$ cat src/rtl/priority_encoder_rr.sv
// Registered N-to-log2(N) priority encoder with valid/ready on both sides.
// Fixed MSB-first priority, or round-robin scanning downward from a rotating pointer.
module priority_encoder_rr #(
  parameter  int N     = 8,
  localparam int IDX_W = $clog2(N),
  localparam int CNT_W = $clog2(N+1)
) (
  input  logic             clk,
  input  logic             rst_n,
  input  logic             rr_en,
  input  logic             in_valid,
  output logic             in_ready,
  input  logic [N-1:0]     in,
  output logic             out_valid,
  input  logic             out_ready,
  output logic [IDX_W-1:0] out_idx,
  output logic [N-1:0]     out_onehot,
  output logic             out_any,
  output logic             out_multi,
  output logic [CNT_W-1:0] out_count
);

  typedef struct packed {
    logic [IDX_W-1:0] idx;
    logic [N-1:0]     onehot;
    logic             any;
    logic             multi;
    logic [CNT_W-1:0] count;
  } res_t;

  localparam logic [IDX_W-1:0] PTR_TOP = IDX_W'(N-1);

  logic             out_valid_q, out_valid_d;
  res_t             res_q, res_d;
  logic [IDX_W-1:0] ptr_q, ptr_d;
  logic             acc;
  logic [IDX_W-1:0] fix_idx, rr_idx, grant_idx;
  logic             rr_hit;
  logic [CNT_W-1:0] cnt;
  int               p;

  assign in_ready = !out_valid_q || out_ready;
  assign acc      = in_valid && in_ready;

  always_comb begin
    cnt     = '0;
    fix_idx = '0;
    rr_idx  = '0;
    rr_hit  = 1'b0;
    p       = 0;
    for (int i = 0; i < N; i++) begin
      cnt = cnt + CNT_W'(in[i]);
      // upward scan: the last (highest) set bit overwrites earlier ones
      if (in[i]) fix_idx = IDX_W'(i);
    end
    for (int k = 0; k < N; k++) begin
      p = int'(ptr_q) - k;
      if (p < 0) p = p + N;
      if (!rr_hit && in[p]) begin
        rr_hit = 1'b1;
        rr_idx = IDX_W'(p);
      end
    end
    grant_idx = rr_en ? rr_idx : fix_idx;

    res_d.any    = |in;
    res_d.count  = cnt;
    res_d.multi  = (cnt >= CNT_W'(2));
    res_d.idx    = res_d.any ? grant_idx : '0;
    res_d.onehot = res_d.any ? (N'(1) << grant_idx) : '0;

    ptr_d = ptr_q;
    if (acc && rr_en && res_d.any)
      ptr_d = (grant_idx == '0) ? PTR_TOP : grant_idx - IDX_W'(1);

    out_valid_d = out_valid_q;
    if (acc)            out_valid_d = 1'b1;
    else if (out_ready) out_valid_d = 1'b0;
  end

  always_ff @(posedge clk or negedge rst_n) begin
    if (!rst_n) begin
      out_valid_q <= 1'b0;
      res_q       <= '0;
      ptr_q       <= PTR_TOP;
    end else begin
      out_valid_q <= out_valid_d;
      ptr_q       <= ptr_d;
      if (acc) res_q <= res_d;
    end
  end

  assign out_valid  = out_valid_q;
  assign out_idx    = res_q.idx;
  assign out_onehot = res_q.onehot;
  assign out_any    = res_q.any;
  assign out_multi  = res_q.multi;
  assign out_count  = res_q.count;

endmodule

$ cat config.mk
export PLATFORM = ihp-sg13g2
export DESIGN_NAME = priority_encoder_rr
export DESIGN_NICKNAME = d
export VERILOG_FILES = /design/src/rtl/priority_encoder_rr.sv
export SDC_FILE = /design/constraint.sdc
export NUM_CORES = 1
export LEC_CHECK = 0
export BUFFER_PORTS_ARGS = -buffer_cell sg13g2_buf_4
export CAP_MARGIN = 10
export CORE_MARGIN = 20
export CORE_UTILIZATION = 29
export CTS_CLUSTER_SIZE = 7
export DETAILED_ROUTE_END_ITERATION = 16
export GPL_TIMING_DRIVEN = 1
export PLACE_DENSITY = 0.54
export SLEW_MARGIN = 20
export SYNTH_ARGS = -nofsm -noshare
export SYNTH_HDL_FRONTEND = slang
export SYNTH_SLANG_ARGS = --single-unit
$ cat constraint.sdc
create_clock -name clk -period 5.2 [get_ports clk]
set_input_delay 0.26 -clock clk [delete_from_list [all_inputs] [get_ports clk]]
set_output_delay 0.26 -clock clk [all_outputs]
set_load 0.02 [all_outputs]
; After elaboration in Yosys (flattened, before gate mapping)
; Cells that the tools add are included.
[totals]
wordCells = 130
output_inout_bits = 19
regBits = 21
input_bits = 13
[op_classes]
n_lt_le_gt_ge = 17
n_reduce_logical = 22
add_sub_neg = 23
shift = 1
mux = 60
[ops]
columns = cell, count
row1 = 32-bit by 5-bit < comparator with 1-bit output (second input constant), 8
row2 = 32-bit 2-to-1 mux, 7
row3 = 3-bit 2-to-1 mux, 15
row4 = 4-bit by 5-bit adder with 6-bit output (second input constant), 7
row5 = 4-bit by 1-bit < comparator with 1-bit output (second input constant), 7
row6 = 1-bit 2-to-1 mux, 26
row7 = 1-bit binary-select mux with 3-bit select, 8
row8 = 4-bit by 1-bit adder with 4-bit output, 4
row9 = 3-bit by 3-bit subtractor with 4-bit output (second input constant), 4
row10 = 1-bit logical AND, 10
row11 = 1-bit logical NOT, 8
row12 = 8-bit 2-to-1 mux, 1
row13 = 8-bit OR reduction, 1
row14 = 1-bit by 3-bit left shift with 8-bit output (first input constant), 1
row15 = 3-bit by 2-bit subtractor with 4-bit output (second input constant), 2
row16 = 3-bit by 4-bit adder with 5-bit output (second input constant), 1
row17 = 5-bit 2-to-1 mux, 1
row18 = 3-bit by 1-bit adder with 4-bit output, 1
row19 = 4-bit by 2-bit greater-or-equal comparator with 1-bit output (second input constant), 1
row20 = 2-bit 2-to-1 mux, 2
row21 = 3-bit by 1-bit subtractor with 4-bit output (second input constant), 1
row22 = 2-bit by 1-bit adder with 3-bit output, 1
row23 = 3-bit logical NOT, 1
row24 = 3-bit by 1-bit < comparator with 1-bit output (second input constant), 1
row25 = other kinds (4), 4

; Logic depth before layout (Yosys ltp)
; Gate-level depths: netlist of the first run.
[logic_depth]
depth_word = 30
depth_mapped = 11
ltp_nobuf = 9

; Least setup slack after synthesis of the first run
; Ideal clock, no wire load.
[synth_timing]
kind = input to register
start = input in[1]
end = register ptr_q[2]
setup_time_ns = 0.121
setup_slack_ns = 3.518
t_arrival_ns = 1.560
stages = 10
n_path_buf = 1
required_ns = 5.079
path_cell_list = buf_16 > mux4_1 > mux2_2 > nor4_2 > o21ai_1 > o21ai_1 > a22oi_1 > o21ai_1 > nor4_1 > or3_1
[synth_between]
elab_chain_len = 28
elab_cells_between_ends = 66
cone_classes = add/sub (1) / mux (48) / reduce/logical (17)
[synth_rtl]
columns = element, line
row1 = start: declaration, 13  ; input logic [N-1:0] in,
row2 = 1-bit binary-select mux with 3-bit select, 59  ; if (!rr_hit && in[p]) begin
row3 = 1-bit 2-to-1 mux (implied by the code) (2 in series), 59
row4 = 1-bit 2-to-1 mux, 59
row5 = 1-bit logical NOT, 59
row6 = 1-bit logical AND, 59
row7 = 1-bit 2-to-1 mux, 59
row8 = 1-bit logical NOT, 59
row9 = 1-bit logical AND, 59
row10 = [11 not listed], n/a
row11 = 1-bit logical AND, 59
row12 = 1-bit 2-to-1 mux, 59
row13 = 1-bit logical NOT, 59
row14 = 1-bit logical AND, 59
row15 = 3-bit 2-to-1 mux, 59
row16 = 3-bit 2-to-1 mux, 64  ; grant_idx = rr_en ? rr_idx : fix_idx;
row17 = 3-bit by 1-bit subtractor with 3-bit output or 3-bit logical NOT (tied branches), 74  ; ptr_d = (grant_idx == '0) ? PTR_TOP : grant_idx - IDX_W'(1);
row18 = 3-bit 2-to-1 mux, 74
row19 = end signal: assignment, 88  ; ptr_q <= ptr_d;
row20 = end: declaration, 35  ; logic [IDX_W-1:0] ptr_q, ptr_d;
; Parallel ways exist; a longest one is shown, timed or not. The select of a mux whose other input is x is not followed.
; A chain may end at the register's enable or synchronous reset.

; Worst setup path after layout of the first run
[layout_timing]
start = register ptr_q[1]
end = register ptr_q[1]
[layout_between]
elab_chain_len = 30
elab_cells_between_ends = 88
cone_classes = add/sub (16) / order compare (8) / mux (49) / reduce/logical (15)
[layout_rtl]
columns = element, line
row1 = "parallel branches: the longest is 26 deep, another holds 4-bit by 5-bit adder with 6-bit output", n/a
row2 = 3-bit 2-to-1 mux (*), 59
row3 = 3-bit 2-to-1 mux (*), 64
row4 = 3-bit by 1-bit subtractor with 3-bit output or 3-bit logical NOT (tied branches), 74
row5 = 3-bit 2-to-1 mux (*), 74
; Every way passes the cells marked *. The select of a mux whose other input is x is not followed.

==> flow_summary.toml, run 1 <==
[grt]
grt_pass1_vias = 2154
overflow = 0
grt_max_degree = 9
antenna_found_initial = 0
grt_pass1_wl_um = 13300
grt_usage_pct = 4.64

[drt]
antenna_left = 0
drt_iter0_drc = 83
wl_metal2_um = 4770
vias = 2085
viasPerCell = 6.52
metal3_length_um = 3450
wl_per_cell_um = 26.0
drc_errors = 0
wl_metal4_um = 109
dr.pass1.iters = 4
drt_wl_total_um = 8330

[synthesis]
yosys_warnings = 1
synth_ff_type = "dfrbpq_1"
syn_area_mm2 = 0.00392
yosysSeqAreaShare_pct = 26.2
synth_nets = 285
postSynthAreaPerCell_um2 = 14.4
ys_ff_latch = 21
synth.distinct_cells = 37
synthCells = 272

[floorplanning]
ios = 32
start_util_pct = 29.8
fp-row-count = 30
nWellTaps = 0
die_height_um = 156
core-area_mm2 = 0.0132
die-width_um = 156
die_area_mm2 = 0.0244

[timing]
hold_viol_final = 0
relSlewSlack_pct = 86.4
max_freq_mhz = 411
finClkSkew_ns = 0.00424
slew_violations = 0
tightestPinTransition_ns = 0.340
rsz0062_at_grt = "no"
setup_viol = 0
finalSetupTns_ns = 0
post-route-min-period_ns = 2.43
post-route-period-util_pct = 46.8
drv_fanout = 0

[final_layout]
nNetsFinal = 332
drive_gt1_share_pct = 15.9
fin_util_pct = 32.9
fillCellCount = 898
antenna_cells = 0
area_growth_pct = 10.3

[clocking]
cts_setup_buffers = 0
cts_root_buffer = "buf_4"
hold_buffers = 0
clockBufferDepth = 2
path_clk_slew_ns = 0.05
numCtsBuffers = 5
cts_resized = 0
cts_tree = "built"
cts_sinks = 21
clock_latency_ns = 0.19
htree_levels = 2

[worst_setup_path]
critPathTopFamily = "compound AO/OA/AOI/OAI gates"
path_cells = "buf_1 -> buf_1 -> buf_1 -> mux2_1 -> a22oi_1 -> and2_1 -> nand4_1 -> a21oi_1 -> nor4_2 -> o21ai_1 -> xnor2_1 -> o21ai_1"
slowest_stage = "o21ai_1"
max_stage_delay_ns = 0.29
critPathLaunchType = "register"
setup.worst_path.class = "register to register"
path_common_cell = "buf_1"
cp.arrival_ns = 2.48
path_max_fanout = 8
critPathCaptureType = "register"
cp_num_buf_inv = 3
required_ns = 5.25

[power_and_ir_drop]
peakVddDrop_v = 0.00231
power_density_mw_per_mm2 = 219
netSwitchingFraction_pct = 38.9
clkPwrFrac_pct = 7.9
share_seq_of_total_power_pct = 33.2
p_leak_nw = 569
cellInternalPower_w = 0.000577
comb_power_share_pct = 58.9
p_switching_w = 0.000368

[placed_design]
hpwl_um = 6760
gp_congestion = 0.463
numPortBuffers = 31

[status]
status = "completed"

[worst_hold_path]
hp-class = "primary input to register"

[flow_run]
cap_viol_max_count = 0
cell usage after synthesis, types with 4 or more instances:
cell | count | area share, %
nand2_1 | 36 | 6.7
o21ai_1 | 32 | 7.4
a21oi_1 | 26 | 6.0
dfrbpq_1 | 21 | 26
nor2_1 | 15 | 2.8
mux2_1 | 10 | 4.6
xnor2_1 | 10 | 3.7
a21o_1 | 9 | 2.9
nor3_1 | 9 | 2.1
and2_1 | 8 | 1.8
buf_1 | 8 | 1.5
nand2b_1 | 8 | 1.8
nand3_1 | 8 | 1.8
mux4_1 | 7 | 6.8
a22oi_1 | 5 | 1.4
buf_8 | 5 | 3.0
nor2b_1 | 5 | 1.2
a221oi_1 | 4 | 1.5
inv_1 | 4 | 0.55
mux2_2 | 4 | 2.0
nand4_1 | 4 | 1.1
nor4_1 | 4 | 1.1
or2_1 | 4 | 0.92
sequential cells by signal, summed over array words and instances, names as in the netlist:
name,flops
out_onehot,8
out_count,4
out_multi,1
out_valid,1
out_any,1
ptr_q,3
out_idx,3
cell type report:
cell class,count,area (um2),area share [%]
inverter,6,36.3,0.839
sequential,21,1030,23.8
clock inverter,3,16.3,0.377
timing repair buffer,59,653,15.1
clock buffer,5,72.6,1.68
multi-input combinational,226,2520,58.2
path summary, 6_finish.rpt:
kind                                from             to  slack, ns  depth (start not counted)
max                             ptr_q[1]       ptr_q[1]       2.77                         12
min                             in_valid      out_valid       0.23                          2
max reg2reg                     ptr_q[1]       ptr_q[1]       2.77                         12
min reg2reg                out_onehot[0]  out_onehot[0]       0.29                          2
max in group asynchronous          rst_n        out_any       4.61                          2
min in group asynchronous          rst_n       ptr_q[1]       0.30                          1
cell families after synthesis:
family	after synthesis	share of synthesized area, %
XOR/XNOR	11	4.07
multiplexers	21	13.5
AND/OR/NAND/NOR	118	27.5
buffers and inverters	25	9.57
flip-flops	21	26.2
AO/OA/AOI/OAI	76	19.2
routing by layer:
| metal | global-route usage [%] | up-vias | share of wire [%] |
|---|---|---|---|
| Metal5 | 0 | - | 0 |
| Metal4 | 0 | 0 | 1.3 |
| Metal3 | 6.99 | 32 | 41 |
| Metal2 | 12.2 | 957 | 57 |
| Metal1 | - | 1096 | - |
metrics by stage:
stage / total power [W] / instances / hold slack, ns / setup slack, ns / cell area (um2)
3_3_place_gp: 0.000872 / 312 / 0.279 / 2.86 / 4240
5_1_grt: 0.00101 / 320 / 0.241 / 2.56 / 4330
2_1_floorplan: 0.000769 / 272 / 0.322 / 3.52 / 3920
3_5_place_dp: 0.000871 / 312 / 0.279 / 2.83 / 4240
4_1_cts: 0.000948 / 320 / 0.227 / 2.79 / 4330
6_report: 0.000946 / 320 / 0.233 / 2.77 / 4330
worst reg2reg max path, stage delays in order, from the launching register on:
cell,delay [ns]
dfrbpq_1,0.25
buf_1,0.19
buf_1,0.22
buf_1,0.20
mux2_1,0.26
a22oi_1,0.13
and2_1,0.15
nand4_1,0.15
a21oi_1,0.13
nor4_2,0.06
o21ai_1,0.29
xnor2_1,0.15
o21ai_1,0.12
cells in the final DEF (no fill, tap or decap), drive strengths merged:
cell,synthesis,routed
buf,19,64
nand2,36,36
o21ai,32,32
a21oi,26,26
dfrbpq,21,21
nor2,16,16
mux2,14,14
xnor2,10,10
nor3,9,9
a21o,9,9
nand2b,9,9
inv,6,9
and2,8,8
nand3,8,8
mux4,7,7
or2,6,6
nor4,6,6
nor2b,5,5
a22oi,5,5
a221oi,4,4
nand4,4,4
or3,4,4
nand3b,3,3
and4,3,3
xor2,1,1
and3,1,1
power by group through the flow:
stage / Clock (W) / Sequential [W] / Combinational (W)
6_report: 0.0000748 / 0.000314 / 0.000557
5_1_grt: 0.0000829 / 0.000320 / 0.000605
4_1_cts: 0.0000767 / 0.000316 / 0.000555
3_5_place_dp: 0 / 0.000318 / 0.000553
3_3_place_gp: 0 / 0.000318 / 0.000555
2_1_floorplan: 0 / 0.000333 / 0.000436
Power figures use the tool's default switching activity.
==> run 2, diff against run 1 <==
PLACE_DENSITY = 0.56   (was 0.54)
clock period = 2 ns   (was 5.2 ns; I/O delays follow)
==> flow_summary.toml, run 2 (synthesis results as in run 1) <==
[status]
status = "completed"

[worst_setup_path]
reg2reg_depth = 10
cp.arrival_ns = 1.92
required_ns = 2.06
path_max_fanout = 7
critPathCaptureType = "register"
rr_startpoint = "ptr_q[0]"
setup.worst_path.class = "register to register"
critPathLaunchType = "register"
r2r-end = "out_onehot[2]"
reg2reg_slack_ns = 0.13

[final_layout]
largest_register_ffs = 8
stdcell_area_mm2 = 0.00453
fillCellCount = 904
nNetsFinal = 355
final_common_cell = "buf_1"
fin_util_pct = 34.4
drive_gt1_share_pct = 18.1
most-common-layout-cells = "buf_1, buf_4, nand2_1"
antenna_cells = 0
final_cells = 343
area_growth_pct = 15.5

[clocking]
clockBufferDepth = 2
htree_levels = 2
path_clk_slew_ns = 0.04
cts_tree = "built"
clock_latency_ns = 0.19
cts_root_buffer = "buf_4"
numCtsBuffers = 5
cts_sinks = 21

[grt]
grt_usage_pct = 4.99
grt_pass1_wl_um = 14300
grt_max_degree = 9
grt_pass1_vias = 2250
antenna_found_initial = 0
overflow = 0

[timing]
post-route-min-period_ns = 1.87
post-route-period-util_pct = 93.3
hold_viol_final = 0
relSlewSlack_pct = 89.5
rsz0062_at_grt = "yes"
finClkSkew_ns = 0.00269
finalSetupTns_ns = 0
setup_viol = 0
tightestPinTransition_ns = 0.264
drv_fanout = 0
slew_violations = 0
max_freq_mhz = 536

[placed_design]
place_inst = 331
numPortBuffers = 31
hpwl_um = 7160
gp_congestion = 0.458
placed_area_mm2 = 0.00438

[drt]
drt_wl_total_um = 8770
wl_metal4_um = 185
vias = 2226
wl_metal2_um = 4970
drc_errors = 0
wl_per_cell_um = 25.6
dr.pass1.iters = 4
metal3_length_um = 3610
drt_iter0_drc = 120
antenna_left = 0
viasPerCell = 6.49
dr.max_layer_used = "Metal4"

[power_and_ir_drop]
clkPwrFrac_pct = 7.3
power_w = 0.00258
cellInternalPower_w = 0.00159
p_switching_w = 0.000993
peakVddDrop_v = 0.00661
share_seq_of_total_power_pct = 32.3
p_leak_nw = 557
netSwitchingFraction_pct = 38.5
comb_power_share_pct = 60.4
power_density_mw_per_mm2 = 569

[floorplanning]
nWellTaps = 0
die-width_um = 156
ios = 32
die_height_um = 156
fp-row-count = 30
start_util_pct = 29.8
core-area_mm2 = 0.0132
die_area_mm2 = 0.0244

[worst_hold_path]
hold_end = "out_valid"
holdPathStages = 2
hp-class = "primary input to register"
hp-start = "in_valid"

[flow_run]
cap_viol_max_count = 0
## run 2: worst max path at each step
stage / startpoint / end / slack [ns] / cells past startpoint
floorplan: ptr_q[0] / ptr_q[2] / 0.33 / 9
global placement: ptr_q[1] / ptr_q[2] / 0.04 / 11
detailed placement: ptr_q[1] / ptr_q[2] / 0.07 / 11
CTS: ptr_q[1] / ptr_q[2] / 0.04 / 11
global route: ptr_q[0] / out_onehot[7] / -0.01 / 10
finish: ptr_q[0] / out_onehot[2] / 0.13 / 10
## run 2: power by group through the flow
stage                     combinational [W]  sequential, W  clock (W)
after detailed placement            0.00150       0.000836          0
after CTS                           0.00151       0.000830   0.000196
after global placement              0.00151       0.000836          0
after floorplan                     0.00113       0.000865          0
after global routing                0.00169       0.000849   0.000215
final                               0.00156       0.000833   0.000190
## run 2: final cells by class
class | count | area (um2) | area share [%]
Multi-Input combinational cell | 226 | 2530 | 55.8
Clock inverter | 3 | 16.3 | 0.360
Timing Repair Buffer | 82 | 842 | 18.6
Clock buffer | 5 | 72.6 | 1.60
Inverter | 6 | 36.3 | 0.801
Sequential cell | 21 | 1030 | 22.8
## run 2: critical path: stages (launching register included)
cell and delay, ns:
dfrbpq_2 0.25, mux4_1 0.26, mux2_2 0.17, nor4_2 0.18, o21ai_1 0.13, o21ai_1 0.15, a22oi_1 0.11, o21ai_1 0.16
buf_2 0.15, nand3_1 0.08, o21ai_1 0.10
## run 2: repair_timing
item | CTS | global route
hold buffers | 0 | 0
setup endpoints to repair | 0 | 10
resized for setup | 0 | 9
setup buffers | 0 | 4
## run 2: per-stage QoR
stage | setup WS, ns | hold slack (ns)
2_1_floorplan | 0.329 | 0.197
3_3_place_gp | 0.0360 | 0.263
3_5_place_dp | 0.0708 | 0.265
4_1_cts | 0.0352 | 0.0623
5_1_grt | -0.00997 | 0.0689
6_report | 0.134 | 0.0696
## run 2: per-layer routing
| metal | global-route usage [%] | up-vias |
|---|---|---|
| Metal1 | - | 1146 |
| Metal2 | 13.1 | 1040 |
| Metal3 | 7.45 | 40 |
| Metal4 | 0.0570 | 0 |
| Metal5 | 0 | - |
==> run 3, diff against run 2 <==
CELL_PAD_IN_SITES_DETAIL_PLACEMENT = 1   (was unset)
CELL_PAD_IN_SITES_GLOBAL_PLACEMENT = 1   (was unset)
PLACE_DENSITY = 0.66   (was 0.56)
==> flow_summary.toml, run 3 (synthesis results as in run 1) <==
[status]
status = "completed"

[timing]
relSlewSlack_pct = 89.9
max_freq_mhz = 534
finalSetupTns_ns = 0
hold-worst-slack_ns = 0.0879
tightestPinTransition_ns = 0.252
post-route-period-util_pct = 93.7
post-route-min-period_ns = 1.87
drv_fanout = 0
finClkSkew_ns = 0.00216
slew_violations = 0
hold_viol_final = 0
setup_viol = 0
rsz0062_at_grt = "no"

[placed_design]
numPortBuffers = 31
gp_congestion = 0.461
placed_area_mm2 = 0.00431
hpwl_um = 7600

[final_layout]
stdcell_area_mm2 = 0.00442
largest_register_ffs = 8
final_common_cell = "buf_4"
drive_gt1_share_pct = 17.7
nNetsFinal = 339
area_growth_pct = 12.5
fin_util_pct = 33.5
fillCellCount = 991
most-common-layout-cells = "buf_4, nand2_1, o21ai_1"
antenna_cells = 0

[clocking]
hold_buffers = 0
cts_sinks = 21
numCtsBuffers = 5
path_clk_slew_ns = 0.04
cts_tree = "built"
htree_levels = 2
cts_root_buffer = "buf_4"
clockBufferDepth = 2
clock_latency_ns = 0.19

[worst_setup_path]
cp_num_buf_inv = 1
cp.arrival_ns = 1.95
critPathTopFamily = "simple AND/OR/NAND/NOR gates"
setup.worst_path.class = "register to register"
critPathCaptureType = "register"
path_common_cell = "nor4_2"
critPathLaunchType = "register"
path_max_fanout = 6
max_stage_delay_ns = 0.29
slowest_stage = "dfrbpq_1"
path_cells = "mux4_1 -> mux2_2 -> nor4_2 -> nand2b_1 -> a21oi_1 -> nor4_2 -> o21ai_1 -> buf_2 -> nor4_1 -> or3_1"
required_ns = 2.08

[floorplanning]
die-width_um = 156
die_area_mm2 = 0.0244
core-area_mm2 = 0.0132
nWellTaps = 0
start_util_pct = 29.8
fp-row-count = 30
ios = 32
die_height_um = 156

[power_and_ir_drop]
netSwitchingFraction_pct = 39.4
power_density_mw_per_mm2 = 580
power_w = 0.00256
p_switching_w = 0.00101
cellInternalPower_w = 0.00155
p_leak_nw = 537
comb_power_share_pct = 60.5
peakVddDrop_v = 0.0132
clkPwrFrac_pct = 7.5
share_seq_of_total_power_pct = 32.0

[drt]
antenna_left = 0
viasPerCell = 6.73
wl_per_cell_um = 29.0
drt_iter0_drc = 141
drt_wl_total_um = 9470
dr.pass1.iters = 4
drc_errors = 0
vias = 2200

[grt]
overflow = 0
grt_pass1_wl_um = 15100
antenna_found_initial = 0
grt_usage_pct = 5.28
grt_max_degree = 9
grt_pass1_vias = 2323

[worst_hold_path]
hp-class = "primary input to register"

[flow_run]
cap_viol_max_count = 0
-- run 3: metrics by stage --
step                std cells  setup slack, ns
global placement          318           0.0645
floorplan                 272            0.329
detailed placement        318           0.0902
finish                    327            0.126
global route              327          0.00304
CTS                       326           0.0621
-- run 3: routing by layer --
metal / GRT usage, % / vias to the layer above / wire length (um)
Metal1: - / 1106 / -
Metal2: 14.4 / 1055 / 5590
Metal3: 7.57 / 39 / 3710
Metal4: 0 / 0 / 160
Metal5: 0 / - / 0
-- run 3: cell type report --
type                       count  area (um2)  share of cell area (%)
clock buffer                   5        72.6                    1.64
timing repair buffer          66         740                    16.8
clock inverter                 3        16.3                   0.370
multi-input combinational    226        2520                    57.1
inverter                       6        36.3                   0.822
sequential                    21        1030                    23.3
-- run 3: worst reg2reg max path: stages (launching register included) --
cell and delay [ns]:
dfrbpq_1 0.29, mux4_1 0.29, mux2_2 0.17, nor4_2 0.14, nand2b_1 0.15, a21oi_1 0.09
nor4_2 0.17, o21ai_1 0.08, buf_2 0.12, nor4_1 0.16, or3_1 0.11
-- run 3: power by group through the flow --
stage | logic, W | registers, W | clock network, W
2_1_floorplan | 0.00113 | 0.000865 | 0
3_3_place_gp | 0.00150 | 0.000826 | 0
3_5_place_dp | 0.00152 | 0.000827 | 0
4_1_cts | 0.00153 | 0.000820 | 0.000199
5_1_grt | 0.00168 | 0.000831 | 0.000215
6_report | 0.00155 | 0.000821 | 0.000191
-- run 3: worst paths after layout --
| path | end | startpoint | slack [ns] | cells after the start |
|---|---|---|---|---|
| max | ptr_q[2] | ptr_q[0] | 0.13 | 10 |
| min | out_valid | in_valid | 0.09 | 2 |
| max reg2reg | ptr_q[2] | ptr_q[0] | 0.13 | 10 |
| min reg2reg | out_onehot[2] | out_onehot[2] | 0.29 | 2 |
| max in group asynchronous | out_multi | rst_n | 1.33 | 3 |
| min in group asynchronous | out_onehot[6] | rst_n | 0.12 | 1 |
-- run 3: what timing repair did --
action                     4_1_cts  5_1_grt
setup buffers                    0        1
resized for setup                0        3
setup endpoints to repair        0        8
